$ cat src/rtl/halfband_pkg.sv
// Shared constants and types for the halfband sample packer.
//   SAMPLE_WIDTH_DEFAULT : default width of one decimated sample
//   WORD_WIDTH           : packed word width (two samples)
//   DROP_COUNT_WIDTH     : width of the saturating dropped-word counter
//   pair_state_t         : pairing register state (empty / holding low half)
//   sat_inc              : saturating increment for the drop counter
package halfband_pkg;

    localparam int unsigned SAMPLE_WIDTH_DEFAULT = 16;
    localparam int unsigned WORD_WIDTH           = 2 * SAMPLE_WIDTH_DEFAULT;
    localparam int unsigned DROP_COUNT_WIDTH     = 8;

    typedef enum logic {
        PAIR_EMPTY = 1'b0,
        PAIR_HALF  = 1'b1
    } pair_state_t;

    function automatic logic [DROP_COUNT_WIDTH-1:0] sat_inc(
        input logic [DROP_COUNT_WIDTH-1:0] v
    );
        return (v == '1) ? v : v + DROP_COUNT_WIDTH'(1);
    endfunction

endpackage

$ cat src/rtl/sample_fifo.sv
// Packed-word FIFO for the halfband sample packer.
//   clk, reset : clock, asynchronous active-high reset
//   push       : write request; written if not full, or if a pop happens this cycle
//   push_data  : word to write
//   pop        : read request; ignored while empty
//   pop_data   : head word (zero while empty)
//   full/empty : occupancy flags
//   count      : words held, 0..DEPTH
module sample_fifo #(
    parameter int unsigned DATA_WIDTH = 33,
    parameter int unsigned DEPTH      = 8
) (
    input  logic                       clk,
    input  logic                       reset,
    input  logic                       push,
    input  logic [DATA_WIDTH-1:0]      push_data,
    input  logic                       pop,
    output logic [DATA_WIDTH-1:0]      pop_data,
    output logic                       full,
    output logic                       empty,
    output logic [$clog2(DEPTH):0]     count
);

    localparam int unsigned AW = $clog2(DEPTH);

    logic [DATA_WIDTH-1:0] r_mem [DEPTH];
    logic [AW-1:0]         r_wr_ptr;
    logic [AW-1:0]         r_rd_ptr;
    logic [AW:0]           r_count;
    logic                  w_do_pop;
    logic                  w_do_push;

    assign empty     = (r_count == '0);
    assign full      = (r_count == (AW+1)'(DEPTH));
    assign count     = r_count;
    assign w_do_pop  = pop && !empty;
    // A full FIFO still takes a word when the head leaves in the same cycle.
    assign w_do_push = push && (!full || w_do_pop);
    assign pop_data  = empty ? '0 : r_mem[r_rd_ptr];

    always_ff @(posedge clk) begin
        if (w_do_push) begin
            r_mem[r_wr_ptr] <= push_data;
        end
    end

    // Pointers wrap naturally because DEPTH is a power of two.
    always_ff @(posedge clk or posedge reset) begin
        if (reset) begin
            r_wr_ptr <= '0;
            r_rd_ptr <= '0;
            r_count  <= '0;
        end else begin
            if (w_do_push) begin
                r_wr_ptr <= r_wr_ptr + AW'(1);
            end
            if (w_do_pop) begin
                r_rd_ptr <= r_rd_ptr + AW'(1);
            end
            case ({w_do_push, w_do_pop})
                2'b10:   r_count <= r_count + (AW+1)'(1);
                2'b01:   r_count <= r_count - (AW+1)'(1);
                default: r_count <= r_count;
            endcase
        end
    end

endmodule

$ cat src/rtl/halfband_sample_packer.sv
// Packs pairs of decimated halfband samples into double-width words and
// queues them for a ready/valid consumer.
//   clk, reset      : clock, asynchronous active-high reset
//   valid_in/data_in: one-cycle sample strobe and sample (no backpressure)
//   flush           : emit a pending half word as a zero-padded partial word
//   m_valid/m_ready : output handshake
//   m_data          : {later sample, earlier sample} of the head word
//   m_partial       : head word's upper half is flush padding
//   overflow        : sticky, a completed word was dropped on a full FIFO
//   overflow_clear  : clears overflow and drop_count (a same-cycle drop wins)
//   drop_count      : saturating count of dropped words
//   fill_level      : words held in the FIFO
module halfband_sample_packer
    import halfband_pkg::*;
#(
    parameter int unsigned SAMPLE_WIDTH = SAMPLE_WIDTH_DEFAULT,
    parameter int unsigned FIFO_DEPTH   = 8
) (
    input  logic                          clk,
    input  logic                          reset,
    input  logic                          valid_in,
    input  logic [SAMPLE_WIDTH-1:0]       data_in,
    input  logic                          flush,
    output logic                          m_valid,
    input  logic                          m_ready,
    output logic [2*SAMPLE_WIDTH-1:0]     m_data,
    output logic                          m_partial,
    output logic                          overflow,
    input  logic                          overflow_clear,
    output logic [DROP_COUNT_WIDTH-1:0]   drop_count,
    output logic [$clog2(FIFO_DEPTH):0]   fill_level
);

    localparam int unsigned W2 = 2 * SAMPLE_WIDTH;

    pair_state_t             r_state;
    pair_state_t             w_next_state;
    logic [SAMPLE_WIDTH-1:0] r_held;
    logic                    r_overflow;
    logic [DROP_COUNT_WIDTH-1:0] r_drop_count;

    logic                    w_push;
    logic [W2-1:0]           w_word;
    logic                    w_word_partial;
    logic                    w_pop;
    logic                    w_drop;
    logic [W2:0]             w_head;
    logic                    w_full;
    logic                    w_empty;

    // State register and held low-half sample.
    always_ff @(posedge clk or posedge reset) begin
        if (reset) begin
            r_state <= PAIR_EMPTY;
            r_held  <= '0;
        end else begin
            r_state <= w_next_state;
            if (valid_in && r_state == PAIR_EMPTY) begin
                r_held <= data_in;
            end
        end
    end

    // Next state: the sample is paired first, then flush acts on the result,
    // so any accepted sample or flush of a held sample leaves us empty except
    // a lone first sample without flush.
    always_comb begin
        w_next_state = r_state;
        if (valid_in) begin
            if (r_state == PAIR_EMPTY && !flush) begin
                w_next_state = PAIR_HALF;
            end else begin
                w_next_state = PAIR_EMPTY;
            end
        end else if (flush) begin
            w_next_state = PAIR_EMPTY;
        end
    end

    // Push decode: at most one word per cycle.
    always_comb begin
        w_push         = 1'b0;
        w_word         = '0;
        w_word_partial = 1'b0;
        if (valid_in) begin
            if (r_state == PAIR_HALF) begin
                w_push = 1'b1;
                w_word = {data_in, r_held};
            end else if (flush) begin
                w_push         = 1'b1;
                w_word         = {{SAMPLE_WIDTH{1'b0}}, data_in};
                w_word_partial = 1'b1;
            end
        end else if (flush && r_state == PAIR_HALF) begin
            w_push         = 1'b1;
            w_word         = {{SAMPLE_WIDTH{1'b0}}, r_held};
            w_word_partial = 1'b1;
        end
    end

    assign w_pop  = m_ready && !w_empty;
    assign w_drop = w_push && w_full && !w_pop;

    always_ff @(posedge clk or posedge reset) begin
        if (reset) begin
            r_overflow   <= 1'b0;
            r_drop_count <= '0;
        end else if (w_drop) begin
            r_overflow   <= 1'b1;
            r_drop_count <= overflow_clear ? DROP_COUNT_WIDTH'(1) : sat_inc(r_drop_count);
        end else if (overflow_clear) begin
            r_overflow   <= 1'b0;
            r_drop_count <= '0;
        end
    end

    sample_fifo #(
        .DATA_WIDTH (W2 + 1),
        .DEPTH      (FIFO_DEPTH)
    ) u_fifo (
        .clk       (clk),
        .reset     (reset),
        .push      (w_push),
        .push_data ({w_word_partial, w_word}),
        .pop       (w_pop),
        .pop_data  (w_head),
        .full      (w_full),
        .empty     (w_empty),
        .count     (fill_level)
    );

    assign m_valid    = !w_empty;
    assign m_data     = w_head[W2-1:0];
    assign m_partial  = w_head[W2];
    assign overflow   = r_overflow;
    assign drop_count = r_drop_count;

endmodule

$ cat config.mk
export PLATFORM = ihp-sg13g2
export DESIGN_NAME = halfband_sample_packer
export DESIGN_NICKNAME = d
export VERILOG_FILES = /design/src/rtl/halfband_pkg.sv /design/src/rtl/sample_fifo.sv /design/src/rtl/halfband_sample_packer.sv
export SDC_FILE = /design/constraint.sdc
export NUM_CORES = 1
export LEC_CHECK = 0
export BUFFER_PORTS_ARGS = -buffer_cell sg13g2_buf_2
export CORE_UTILIZATION = 40
export CTS_BUF_LIST = sg13g2_buf_8
export CTS_CLUSTER_DIAMETER = 50
export DETAILED_ROUTE_END_ITERATION = 6
export SLEW_MARGIN = 25
export SYNTH_ARGS = -nofsm -noshare
export SYNTH_HDL_FRONTEND = slang
export SYNTH_SLANG_ARGS = --single-unit
$ cat constraint.sdc
create_clock -name clk -period 1.4 [get_ports clk]
set_input_delay 0.07 -clock clk [delete_from_list [all_inputs] [get_ports clk]]
set_output_delay 0.07 -clock clk [all_outputs]
set_load 0.02 [all_outputs]
---- Yosys cells after proc, flatten, opt, wreduce, memory -nomap -nowiden ----
Memory sizes are Yosys's and may differ from the RTL's.
Cells that the tools add are included.
word-level totals
  flip-flop bits (word level) ............. 36
  output and inout port bits .............. 47
  bits in writable memories ............... 264
  logic and storage cells ................. 60
  memories ................................ 1
memory list
  name          words  width  rd ports  clocked after Yosys merged registers in  write ports  RTL line           text
  u_fifo.r_mem  8      33     1         0                                        1            sample_fifo.sv:26  logic [DATA_WIDTH-1:0] r_mem [DEPTH];
operators by class
  reduce and logical (&&, ||, !) cells .... 18
  $add $sub $neg .......................... 5
  bitwise logic cells ..................... 1
  mux-type cells .......................... 23
  equal/unequal tests ..................... 5
operators by type and width
  operator             count
  $mux 32              2
  $mux 33              1
  $mux 16              2
  $mux 8               4
  $mux 1               13
  $add 8x1->8 const B  1
  $eq 8x8->1 const B   1
  $logic_and 1x1->1    8
  $pmux 4 s2           1
  $add 3x1->3 const B  2
  $reduce_bool 2->1    3
  $add 4x1->4 const B  1
  $eq 4x4->1 const B   1
  $logic_not 1->1      4
  $logic_not 4->1      1
  $sub 4x1->4 const B  1
  $eq 2x1->1 const B   1
  $eq 2x2->1 const B   1
  $ne 2x2->1 const B   1
  $reduce_and 2->1     1
  $logic_or 1x1->1     1
  $not 1->1            1

---- Depth between registers and ports, before layout ----
Gate-level depths: netlist of the first run.
  depth in word-level cells ............... 8
  mapped depth ............................ 9

---- Modules after synthesis ----
Synthesis of the first run repeated with hierarchy kept, for this count alone.
second synthesis, totals
  cell total of the unflattened synthesis .. 975
  area, all modules ....................... 26501.0 µm²
modules (own cells, without submodules)
  module                  area an instance (µm²)  instances  cells an instance
  sample_fifo             23925.2                 1          826
  halfband_sample_packer  2575.8                  1          149

---- Worst setup path before layout of the first run ----
Ideal clock, no wire load.
  path type ............................... register -> register
  start point ............................. register u_fifo.r_count[3] (netlist: u_fifo.count[3])
  end point ............................... memory u_fifo.r_mem[7][10]
  slack ................................... 0.149 ns
  arrival ................................. 1.129 ns
  path buffers ............................ 4
  data required time ...................... 1.278 ns
  stages on the path, launching flop included .. 9
  clock period less this slack ............ 1.251 ns
  cell sequence ........................... dfrbpq_1 > buf_4 > nor2b_1 > a22oi_1 > buf_2 > nand4_1 > buf_4 > buf_8 > mux2_1
on the way
  cells in the longest elaborated chain, start to end .. 8
  elaborated cells on any way between the ends .. 10
  those cells by class .................... eq/ne (1); mux (2); reduce/logical (7)
ends and longest elaborated chain
  item                              RTL line                                          text
  start: declaration                sample_fifo.sv:29                                 logic [AW:0] r_count;
  start signal: assignment          sample_fifo.sv:61                                 2'b10: r_count <= r_count + (AW+1)'(1);
  start signal: assignment          sample_fifo.sv:62                                 2'b01: r_count <= r_count - (AW+1)'(1);
  start signal: assignment          sample_fifo.sv:63                                 default: r_count <= r_count;
  $logic_not 4->1                   sample_fifo.sv:33                                 assign empty = (r_count == '0);
  $logic_not 1->1                   sample_fifo.sv:36, halfband_sample_packer.sv:101
  $logic_and 1x1->1                 halfband_sample_packer.sv:101                     assign w_pop = m_ready && !w_empty;
  $logic_and 1x1->1                 sample_fifo.sv:36                                 assign w_do_pop = pop && !empty;
  $logic_or 1x1->1 (*)              sample_fifo.sv:38                                 assign w_do_push = push && (!full || w_do_pop);
  $logic_and 1x1->1 (*)             sample_fifo.sv:38
  $mux 1 (*)                        sample_fifo.sv:42                                 if (w_do_push) begin
  $mux 1 (implied by the code) (*)  sample_fifo.sv:43                                 r_mem[r_wr_ptr] <= push_data;
  end: declaration                  sample_fifo.sv:26
Mark *: on every way between the ends. The rest lies on a longest branch, timed or not.

---- Worst setup path after layout of the first run ----
  start point ............................. input port flush
  end point ............................... memory u_fifo.r_mem[3][15]
on the way
  cells in the longest elaborated chain, start to end .. 6
  elaborated cells on any way between the ends .. 12
  those cells by class .................... mux (10); reduce/logical (2)
ends and longest elaborated chain
  item                                         RTL line                                                    text
  start: declaration                           halfband_sample_packer.sv:23                                input logic flush,
  $mux 1 or $logic_and 1x1->1 (tied branches)  halfband_sample_packer.sv:89, halfband_sample_packer.sv:94
  $mux 1, on equally long branches             halfband_sample_packer.sv:86, halfband_sample_packer.sv:94
  $mux 1                                       halfband_sample_packer.sv:85                                if (valid_in) begin
  $logic_and 1x1->1                            sample_fifo.sv:38
  $mux 1                                       sample_fifo.sv:42
  $mux 1 (implied by the code)                 sample_fifo.sv:43
Parallel ways exist; a longest one is shown, timed or not.

==> summary by stage, run 1 <==
Status
The flow ran to the end, and the final reports show no timing, DRC or antenna violations.

STA
The max-slew violation count is 0. The minimum hold slack is 0.157 ns. Subtracting the final worst setup slack from the clock period gives 1.35 ns. The final worst slack is 0.0526 ns. The total setup violations reported at the end of the flow is 0. The worst-case clock skew is 0.0105 ns. The final clock period utilization by the worst path is 0.962.

The number of max-fanout violations in the final report is 0. For the pin with the worst max-slew slack, the measured transition is 0.306 ns. The worst pin sits at a relative slew slack of 0.878.

For the final routed database, the setup TNS stands at 0 ns. The number of hold violations in the final report came to 0. The highest achievable clock rate is 0.742 GHz. Setup repair after global routing could not meet its margin everywhere.

Clocking
The clock passes through at most 3 buffers. The tree is rooted in a buf_8. The number of clock sinks seen by CTS is 300. The H-tree depth is 3. The number of CTS-inserted buffers is 58. The clock latency at the later pin of the worst-skew pair is 0.30 ns. The CTS clock-pin slew for the worst setup and hold paths is 0.03 ns. TritonCTS built the clock tree.

Floorplan
From bottom edge to top edge, the die measures 291 um. The tap cell instance count is 0. The number of top-level pins is 69. The area of the core is 64800 um2. The die covers 84800 um2.

The effective utilization at floorplan is 0.406. The floorplan has 67 rows. The floorplan step set the die width to 291 um.

Detailed routing
The remaining routing DRC violations is 0. The remaining antenna violation count is 0. The aggregate routed wire length is 46700 um. The average detailed-routed wire length per instance is 30.4 um. The routed via count is 8851. The first detailed-routing pass took 4 iterations. The vias per cell is 5.75. The starting DRC count in detailed routing is 379.

Critical path
STA puts the critical path data required time at 1.58 ns. The critical path starts at flush. The worst setup path is of the input pin to flip-flop kind. Data on the critical path arrives at its endpoint at 1.52 ns.

The launch point of the worst reg-to-reg path is u_fifo.count[1]. The worst setup path is captured at a flip-flop. The cell depth of the worst flop-to-flop path is 8. The startpoint class of the critical path is an input pin. Of all nets on the critical path, the largest fanout is 8.

Worst hold path
In this run the most critical hold path is launched from valid_in. Along the worst hold path, the cell count comes to 4. The min-delay analysis places its worst path in the category input pin to flip-flop.

Power and ir drop
The worst voltage drop across the vdd grid is 18.0 mV. The cell leakage power is 2.29 uW. The total power density per cell area is 1040 nW/um2.

Finish
In the final design database the tool counted 1524 nets. The share of cells above drive strength 1 is 0.179. Counting the fill cells in the layout gives 3501. From synthesis to final layout, the design area changed by 20.8%. The number of antenna diodes in the final layout is 0. For this run, the share of the core covered by cells in the final layout is 0.490.

Synth
The synthesized flop and latch total is 300. The mapped netlist covers 26300 um2. The number of distinct library cells after synthesis is 31. After synthesis, the most frequently instantiated cells are dfrbpq_1 (300), mux2_1 (264), buf_1 (73). In the post-synthesis netlist, the biggest area contributors are dfrbpq_1 (56%), mux2_1 (18%), mux4_1 (9.6%). The cell count after synthesis is 1063. The register area share after synthesis is 0.559. dfrbpq_1 is the most common cell in the netlist. The share of the synthesized area in the top cell type is 0.559. The count of warnings emitted by yosys is 1. The dominant register cell in the synthesized netlist is dfrbpq_1. The post-synthesis average cell area is 24.7 um2. The synthesized design spends more area on one cell type than any other, namely dfrbpq_1.

Place
The final weighted congestion of routability-driven global placement is 0.492. OpenSTA, run right after detailed placement, puts the worst setup slack at 0.0641 ns. The count of input and output buffers is 68.

Detailed placement ended at an HPWL of 34500 um.

Global route
Entering global routing, the biggest net connects 9 pins. Summed over all layers, the global routing overflow is 0. The overall fraction of global-route tracks in use is 0.0720. The number of antenna violations at the first check in global routing is 0.

The first global-routing pass estimated 71100 um of wire. The via count of the first global-routing pass came to 9729.

Run
Across the run, the number of max-cap violations was 0.
[registers in the layout (all words and copies together) (netlist names)]
| register | flops |
|---|---|
| u_fifo.r_mem | 264 |
| r_held | 16 |
| drop_count | 8 |
| u_fifo.count | 4 |
| u_fifo.r_rd_ptr | 3 |
| u_fifo.r_wr_ptr | 3 |
| overflow | 1 |
| r_state | 1 |
[per-stage QoR]
stage / total power, uW / cells / instance area [um2]
finish: 33100 / 1538 / 31700
global route: 34400 / 1538 / 31700
CTS: 32500 / 1525 / 31100
detailed placement: 26000 / 1407 / 28700
global placement: 25900 / 1407 / 28700
floorplan: 23800 / 1326 / 28200
[layout by cell type, fill, tap and decap left out, types with 4 or more instances in the layout]
cell type,Yosys,final
inv_4,0,12
nor2_1,23,23
dlygate4sd3_1,0,20
nand2b_1,33,33
mux4_1,66,66
inv_1,24,33
xnor2_1,7,7
and2_1,22,22
buf_8,24,102
nand2_1,60,59
nor3_1,9,7
dfrbpq_2,0,4
o21ai_1,21,21
a21o_1,17,17
buf_4,12,29
a21oi_2,0,25
inv_2,0,5
tiehi,1,264
nand3_1,10,10
buf_1,73,65
buf_16,3,6
a21oi_1,43,18
and4_1,6,6
mux2_1,264,264
buf_2,11,87
nor2b_1,9,8
nand4_1,12,12
dfrbpq_1,300,296
[power breakdown]
part	switching (uW)	internal, uW	total, uW
clock network	2530	3780	6320
registers	1100	16000	17100
logic	3530	6110	9640
total	7170	25900	33100
[metal layers]
metal	up-vias	global-route usage	wire (um)
Metal1	4731	-	-
Metal2	4018	0.170	24100
Metal3	102	0.122	21800
Metal4	0	0.000757	835
Metal5	-	0	0
[repair_timing]
action / CTS / global route
endpoints found under the setup margin: 32 / 184
pin swaps: 1 / 8
hold buffers: 20 / 0
hold endpoints to repair: 21 / 0
gates resized for setup: 34 / 67
setup buffers: 2 / 13
[path summary, 6_finish.rpt]
path	end	slack, ns
setup / recovery	u_fifo.r_mem[3][15]	0.05
hold / removal	r_held[8]	0.16
setup reg to reg	u_fifo.r_mem[2][28]	0.08
hold reg to reg	r_held[2]	0.31
max in group asynchronous	r_held[15]	0.49
min in group asynchronous	overflow	0.37
[critical path, cell delays in order]
cell           delay (ns)
dlygate4sd3_1        0.37
buf_2                0.11
o21ai_1              0.16
buf_4                0.17
buf_2                0.13
buf_1                0.12
nor2_1               0.04
a21o_1               0.20
mux2_1               0.15
[kinds of logic (layout without fill, tap and decap cells)]
logic type,count (synthesis),in the layout,synth area share
mux,330,330,0.278
flops,300,300,0.559
buf+inv,147,359,0.0623
xor+xnor,8,8,0.00442
other cells,1,264,0.000276
simple gates,191,191,0.0628
compound gates,86,86,0.0328
[area by class of cell]
type                            count  area [um2]  share of cell area
Tie cell                          264        1920              0.0604
Sequential cell                   300       14700               0.463
Clock inverter                     26         216             0.00680
Multi-Input combinational cell    615       10100               0.318
Timing Repair Buffer              239        3040              0.0956
Clock buffer                       70        1650              0.0520
Inverter                           24         131             0.00412
Note: power is estimated with default switching activity, not from simulation.
==> run 2: changes to the inputs <==
--- a/config.mk
+++ b/config.mk
@@ -10,6 +10,7 @@
 export CTS_BUF_LIST = sg13g2_buf_8
 export CTS_CLUSTER_DIAMETER = 50
 export DETAILED_ROUTE_END_ITERATION = 6
+export MAX_ROUTING_LAYER = Metal4
 export SLEW_MARGIN = 25
 export SYNTH_ARGS = -nofsm -noshare
 export SYNTH_HDL_FRONTEND = slang
==> constraint.sdc (replaced) <==
create_clock -name clk -period 1.5 [get_ports clk]
set_input_delay 0.075 -clock clk [delete_from_list [all_inputs] [get_ports clk]]
set_output_delay 0.075 -clock clk [all_outputs]
set_load 0.02 [all_outputs]
==> run 2 against run 1 <==
Effect of this change: sequential cell count did not move; first-iteration DRC count is 11% lower; clock-buffer cell count is 7 lower; routed wire length fell by 0.91%; critical endpoint is now u_fifo.r_mem[6][27]; largest cell class unchanged.
==> summary by stage, run 2 (same netlist as run 1, synthesis figures left out) <==
Worst hold path
The endpoint with the worst hold slack is u_fifo.count[3]. The tightest min-delay check is of the input pin to flip-flop type. In this run the most critical hold path is launched from m_ready. The depth of the worst hold-timing path is 4.

Detailed routing
Detailed routing placed a total of 21300 um of wire on Metal3. The wire length on Metal2 is 24600 um. The vias per cell is 5.74. In this run, the number of DRC markers left after iteration 0 of detailed routing was 336.

The remaining routing DRC violations is 0. For this run, the detailed router's first-pass iteration total came to 4. Dividing the detail-routed wire length by the instance count gives 30.6 um. The remaining antenna violation count is 0. The Metal4 wire length is 477 um.

The aggregate routed wire length is 46300 um. The routed via count is 8701.

Global route
The number of antenna violations at the first check in global routing is 0. The via count of the first global-routing pass came to 9661. The first-pass GRT wire length is 69900 um. Entering global routing, the biggest net connects 9 pins.

The total congestion overflow is 0. The overall fraction of global-route tracks in use is 0.0977.

Clocking
The number of clock sinks seen by CTS is 300. The CTS tree is built. The H-tree depth is 3. The worst-case clock buffer depth is 3. The clock reaches the later pin of the worst-skew pair after 0.30 ns. The clock root buffer is buf_8. The number of CTS-inserted buffers is 55. Clock-pin slew was measured on the worst setup and hold paths at 0.03 ns.

Finish
Relative to the synthesized area, the layout overhead comes to 17.8%. Ranked by flip-flop count, first place goes to u_fifo.r_mem. The total area of multi-input combinational cells is 10000 um2. The commonest non-fill, non-tap cell in the layout is dfrbpq_1. After filler insertion, the fill cell instance count of the layout stands at 3563.

The share of cells above drive strength 1 is 0.153. The non-filler instance count after layout is 1515. In the layout the commonest cells are dfrbpq_1 (296), mux2_1 (264), tiehi (264). Across the whole layout, storage elements account for 14700 um2. The number of antenna repair diodes is 0. The final standard cell area without fillers is 31000 um2. The final layout contains 1506 nets.

The flip-flop count of the largest register, all copies and words added is 264.

Power and ir drop
The part of the power in combinational logic is 0.281. Of the total power, the clock network draws 0.182. The net switching power of the design is 6450 uW. The worst voltage drop across the vdd grid is 10.7 mV. Of the total power, the share spent switching nets is 0.217. The share of total power in sequential cells is 0.537. The cell leakage power is 2.32 uW.

The total power density per cell area is 961 nW/um2. The internal portion of the total power is 23300 uW.

Critical path
Along the worst path, the maximum fanout reaches 7. The critical path start-end classification is input pin to flip-flop. The kind of capture point of the worst setup path is a flip-flop.

In this run the critical register-to-register path is launched from u_fifo.count[0]. STA classifies the critical path startpoint as an input pin. Counting stages on the worst path, the most repeated cell is buf_2. On the critical path, the stage with the largest delay is an instance of dlygate4sd3_1. Measured in cells, the most critical reg-to-reg path has a length of 6. The data arrival time at the worst-slack endpoint is 1.60 ns.

The end of the worst register-to-register path is u_fifo.r_mem[6][27]. For this run, the slowest stage of the critical path takes 0.36 ns. The setup check on the worst reg-to-reg path leaves a slack of 0.16 ns. STA puts the critical path data required time at 1.68 ns. The critical path goes through dlygate4sd3_1 > buf_2 > o21ai_1 > buf_2 > a221oi_1 > nand3_1 > buf_4 > buf_1 > mux2_1.

Floorplan
In this run the core area contains 67 standard-cell rows. The tap cell instance count is 0. The area enclosed by the die boundary is 84800 um2. The x dimension of the die is 291 um. The number of top-level pins is 69. The die is 291 um tall. The region available for standard cell placement spans 64800 um2. The initial utilization of the core area, before any placement, comes to 0.406.

Place
The post-detailed-placement cell area is 28600 um2. The worst slack at placement is 0.0745 ns. The number of placed instances, taps included is 1401. The final weighted congestion of routability-driven global placement is 0.611. The wire-length estimate of the detail-placed layout is 34200 um. Port buffering added 68 buffers.

STA
Across all setup checks in the final design, the least slack found is 0.0774 ns. The worst path needs 1.42 ns of the cycle, external delays included. In the finished design, the share of the clock period the worst path needs comes to 0.948. The summed negative setup slack over all endpoints is 0 ns. The worst pin sits at a relative slew slack of 0.877. The number of max-fanout violations in the final report is 0. The slew at the pin with the worst max-slew slack is 0.309 ns. The max-slew violation count is 0. The number of hold violations in the final report is 0. The highest achievable clock rate is 0.703 GHz. Between clock sinks in the finished design, the worst skew comes to 0.0107 ns. Setup violations remaining at the end of the flow were counted as 0.

Status
The run finished with clean final reports.

Run
The max-cap check violation count is 0.
run 2: area by class of cell:
cell class              instances  share of cell area
flip-flops and latches        300               0.475
multi-input cells             615               0.323
repair buffers                224              0.0823
tie cells                     264              0.0619
clock buffers                  63              0.0480
clock inverters                25             0.00580
inverters                      24             0.00422
run 2: worst max path at each step:
stage | to | cells past startpoint | start | slack [ns]
after detailed placement | u_fifo.r_mem[1][22] | 7 | u_fifo.count[1] | 0.07
final | u_fifo.r_mem[6][27] | 9 | flush | 0.08
after global routing | m_data[8] | 7 | u_fifo.count[2] | -0.001
after global placement | u_fifo.r_mem[1][23] | 7 | u_fifo.count[1] | 0.08
after CTS | m_data[13] | 7 | u_fifo.count[1] | 0.0004
after floorplan | u_fifo.r_mem[7][10] | 8 | u_fifo.count[3] | 0.25
run 2: critical path, delay by kind of cell:
family | cells | cell delay [ns]
buffers and inverters | 5 | 0.87
and+or+nand+nor | 1 | 0.16
muxes | 1 | 0.16
AOI/OAI and AO/OA | 2 | 0.32
run 2: stage by stage:
stage / utilization / hold WS [ns] / power (uW)
2_1_floorplan: - / 0.131 / 22200
3_3_place_gp: 0.442 / 0.211 / 24100
3_5_place_dp: 0.442 / 0.220 / 24300
4_1_cts: 0.474 / 0.0274 / 29800
5_1_grt: 0.478 / 0.0478 / 31000
6_report: 0.478 / 0.0744 / 29800
run 2: layer usage:
metal,part of all wire,global-route usage
Metal4,0.010,0
Metal5,0,-
Metal3,0.46,0.121
Metal2,0.53,0.166
run 2: timing repair:
item / CTS / global route
endpoints found under the hold margin: 20 / 0
pin swaps: 1 / 5
setup endpoints to repair: 33 / 120
hold buffers: 18 / 0
resized for setup: 15 / 31
setup buffers: 5 / 3
run 2: power by group through the flow:
stage | combinational (uW) | clock (uW) | sequential [uW]
3_5_place_dp | 8160 | 0 | 16100
4_1_cts | 8300 | 5470 | 16000
5_1_grt | 8980 | 5770 | 16200
6_report | 8370 | 5420 | 16000
2_1_floorplan | 6530 | 0 | 15600
3_3_place_gp | 8100 | 0 | 16000
==> run 3: changes to the inputs <==
--- a/config.mk
+++ b/config.mk
@@ -11,6 +11,8 @@
 export CTS_CLUSTER_DIAMETER = 50
 export DETAILED_ROUTE_END_ITERATION = 6
 export MAX_ROUTING_LAYER = Metal4
+export PLACE_DENSITY = 0.57
+export REMOVE_ABC_BUFFERS = 1
 export SLEW_MARGIN = 25
 export SYNTH_ARGS = -nofsm -noshare
 export SYNTH_HDL_FRONTEND = slang
==> run 3 against run 2 <==
Effect of this change: combinational power increased by 2%; clock power is 13% higher; first-iteration DRC count is 7.4% higher; hold slack improved by 0.044 ns; non-clock buffer count rose by 11; critical endpoint is now u_fifo.r_mem[6][26]; highest routed layer unchanged.
==> summary by stage, run 3 (same netlist as run 1, synthesis figures left out) <==
Status
The run finished with clean final reports.

Finish
The number of nets in the final layout is 1520. The relative area change from synthesis to final layout is 19.9%. Leaving out fill and tap cells, the most frequent cell in the layout is dfrbpq_1. Fill cells in the final layout number 3564. The final standard cell area without fillers is 31500 um2.

The register with the most flip-flops in the layout has 264 of them. The share of cells above drive strength 1 is 0.168. Counting flops per register, the top entry is u_fifo.r_mem. The number of antenna diodes in the final layout is 0. The non-filler instance count after layout is 1538.

Leaving out fill and tap cells, the most frequent cells in the layout are dfrbpq_1 (295), mux2_1 (264), tiehi (264).

Critical path
Data on the critical path is required at its endpoint by 1.68 ns. At the worst endpoint, the arrival time is 1.58 ns. The setup check on the worst reg-to-reg path leaves a slack of 0.11 ns. In this run the worst path has a maximum fanout of 8. The worst setup path is of the flip-flop to flip-flop kind. STA classifies the critical path startpoint as a flip-flop. The launch point of the worst reg-to-reg path is u_fifo.count[1]. Measured in cells, the most critical reg-to-reg path has a length of 8. The end of the worst register-to-register path is u_fifo.r_mem[6][26]. The kind of capture point of the worst setup path is a flip-flop.

Global route
The via count of the first global-routing pass is 9664. For this run, the total global-route usage over all layers was measured as 0.100. The largest net degree at the start of global routing is 9. The first-pass GRT wire length is 71200 um. The number of antenna violations at the first check in global routing is 0.

The total congestion overflow is 0.

STA
Adding up every negative setup slack in the final design gives 0 ns. The final worst slack is 0.106 ns. The total setup violations reported at the end of the flow is 0. Dividing the final minimum period by the clock period gives 0.929. Setup repair after global routing could not meet its margin everywhere. The number of max-fanout violations in the final report is 0.

The shortest period the worst path allows is 1.39 ns. At the pin with the least slew margin, the transition time is 0.346 ns. Measured against its own limit, the worst slew margin works out to 0.862.

Derived from the worst setup path, the maximum achievable clock frequency is 0.717 GHz. The max-slew violation count is 0. The worst-case clock skew is 0.0111 ns.

The number of hold violations in the final report is 0.

Floorplan
The die height is 291 um. The flow inserted 0 tap cells. The floorplan step defined a die boundary enclosing 84800 um2. For this configuration, the core starts out at a cell density of 0.406.

From left edge to right edge, the die measures 291 um. The floorplan has 67 rows. The number of top-level pins is 69. The area of the core is 64800 um2.

Clocking
In this run the deepest clock path goes through 3 buffers. The clock latency at the later pin of the worst-skew pair is 0.31 ns. After clock tree synthesis, the clock-pin slew on the worst setup and hold paths is 0.03 ns. The H-tree depth is 3. The CTS tree is built. The tree built by TritonCTS fans out to 300 sinks.

The root buffer cell chosen for the clock tree is buf_8. Clock tree synthesis inserted a total of 58 buffers.

Place
In this run the tool buffered the top-level ports with 68 buffer cells. The post-detailed-placement cell area is 28800 um2. Including well taps, the total number of placed cells is 1403. The HPWL reported at the end of detailed placement is 33800 um. The worst slack at placement is -0.173 ns. The congestion estimate from routability-driven global placement came to 0.563.

Detailed routing
For this block, wires on Metal2 add up to 24900 um. The iteration count of the initial detailed-routing pass is 4. The routed length on Metal3 is 21400 um. The Metal4 wire length is 607 um. The routed via count is 8793.

After detailed routing, the number of remaining DRC violations is 0. The detail route stage leaves a number of antenna-violating nets equal to 0. Wires add up to 46900 um.

The first routing iteration left 361 violations. Using the TritonRoute via totals, the vias-per-cell ratio works out to 5.72. After detailed routing, the average wire length per cell comes to 30.5 um.

Run
The max-cap check violation count is 0.

Power and ir drop
The share of total power dissipated in combinational logic is 0.278. The cell leakage power is 2.29 uW. The share of total power dissipated in sequential elements is 0.522. The internal cell power is 24000 uW.

The analysis attributes to net switching a power of 6650 uW. The share of total power consumed by net switching is 0.217. The design draws 30600 uW.

For this design the ratio of total power to cell area is 971 nW/um2. Of the total power, the clock network draws 0.200. The worst voltage drop across the vdd grid is 14.5 mV.

Worst hold path
The min-delay analysis places its worst path in the category input pin to flip-flop. The path with the worst hold slack has its endpoint at r_state. The worst hold path startpoint is valid_in. The depth of the worst hold-timing path is 4.
[run 3: cell types whose count changed in the layout (fill, tap and decap cells not counted), moves of 3 or more]
| cell | delta |
|---|---|
| buf_8 | +19 |
| inv_1 | -3 |
| inv_8 | +3 |
| inv_2 | +3 |
[run 3: power by group through the flow]
stage	registers (uW)	logic [uW]	clock network [uW]
4_1_cts	16000	8390	6190
2_1_floorplan	16200	5950	0
3_3_place_gp	16100	8190	0
6_report	16000	8520	6120
5_1_grt	16200	9160	6530
3_5_place_dp	16100	8230	0
[run 3: worst max path at each step]
stage | slack (ns) | endpoint | startpoint
2_1_floorplan | -1.35 | u_fifo.r_mem[7][0] | r_state
3_3_place_gp | -0.12 | u_fifo.r_mem[3][21] | flush
3_5_place_dp | -0.17 | u_fifo.r_mem[3][21] | flush
4_1_cts | 0.001 | m_data[9] | u_fifo.r_rd_ptr[0]
5_1_grt | -0.005 | u_fifo.r_mem[6][2] | u_fifo.count[1]
6_report | 0.11 | u_fifo.r_mem[6][26] | u_fifo.count[1]
[run 3: worst max-delay path, stage by stage (launching register included)]
cell and delay (ns):
dfrbpq_2 0.20, nor3_1 0.14, buf_1 0.13, a221oi_1 0.08, buf_2 0.12, nand3_1 0.07
buf_4 0.14, buf_2 0.19, mux2_1 0.20
[run 3: layout make-up]
| type | instances | area, um2 | area share |
|---|---|---|---|
| flip-flops and latches | 300 | 14700 | 0.467 |
| multi-input cells | 615 | 9990 | 0.317 |
| repair buffers | 235 | 2820 | 0.0895 |
| tie cells | 264 | 1920 | 0.0608 |
| clock buffers | 73 | 1720 | 0.0546 |
| clock inverters | 27 | 229 | 0.00725 |
| inverters | 24 | 131 | 0.00415 |
[run 3: layer usage]
layer	global-route usage	vias to the layer above	share of wire
Metal5	-	-	0
Metal4	0.00182	0	0.013
Metal3	0.120	61	0.46
Metal2	0.173	4018	0.53
Metal1	-	4714	-
[run 3: what timing repair did]
| item | in CTS | in global routing |
|---|---|---|
| endpoints found under the hold margin | 21 | 0 |
| endpoints found under the setup margin | 66 | 187 |
| hold buffers | 18 | 0 |
| pin swaps | 3 | 3 |
| gates resized for setup | 22 | 30 |
| gates cloned | 0 | 0 |
| setup buffers | 6 | 11 |
[run 3: metrics by stage]
stage	util	hold slack, ns
3_3_place_gp	0.444	0.242
4_1_cts	0.481	0.0924
3_5_place_dp	0.444	0.240
6_report	0.486	0.118
2_1_floorplan	-	0.128
5_1_grt	0.486	0.124
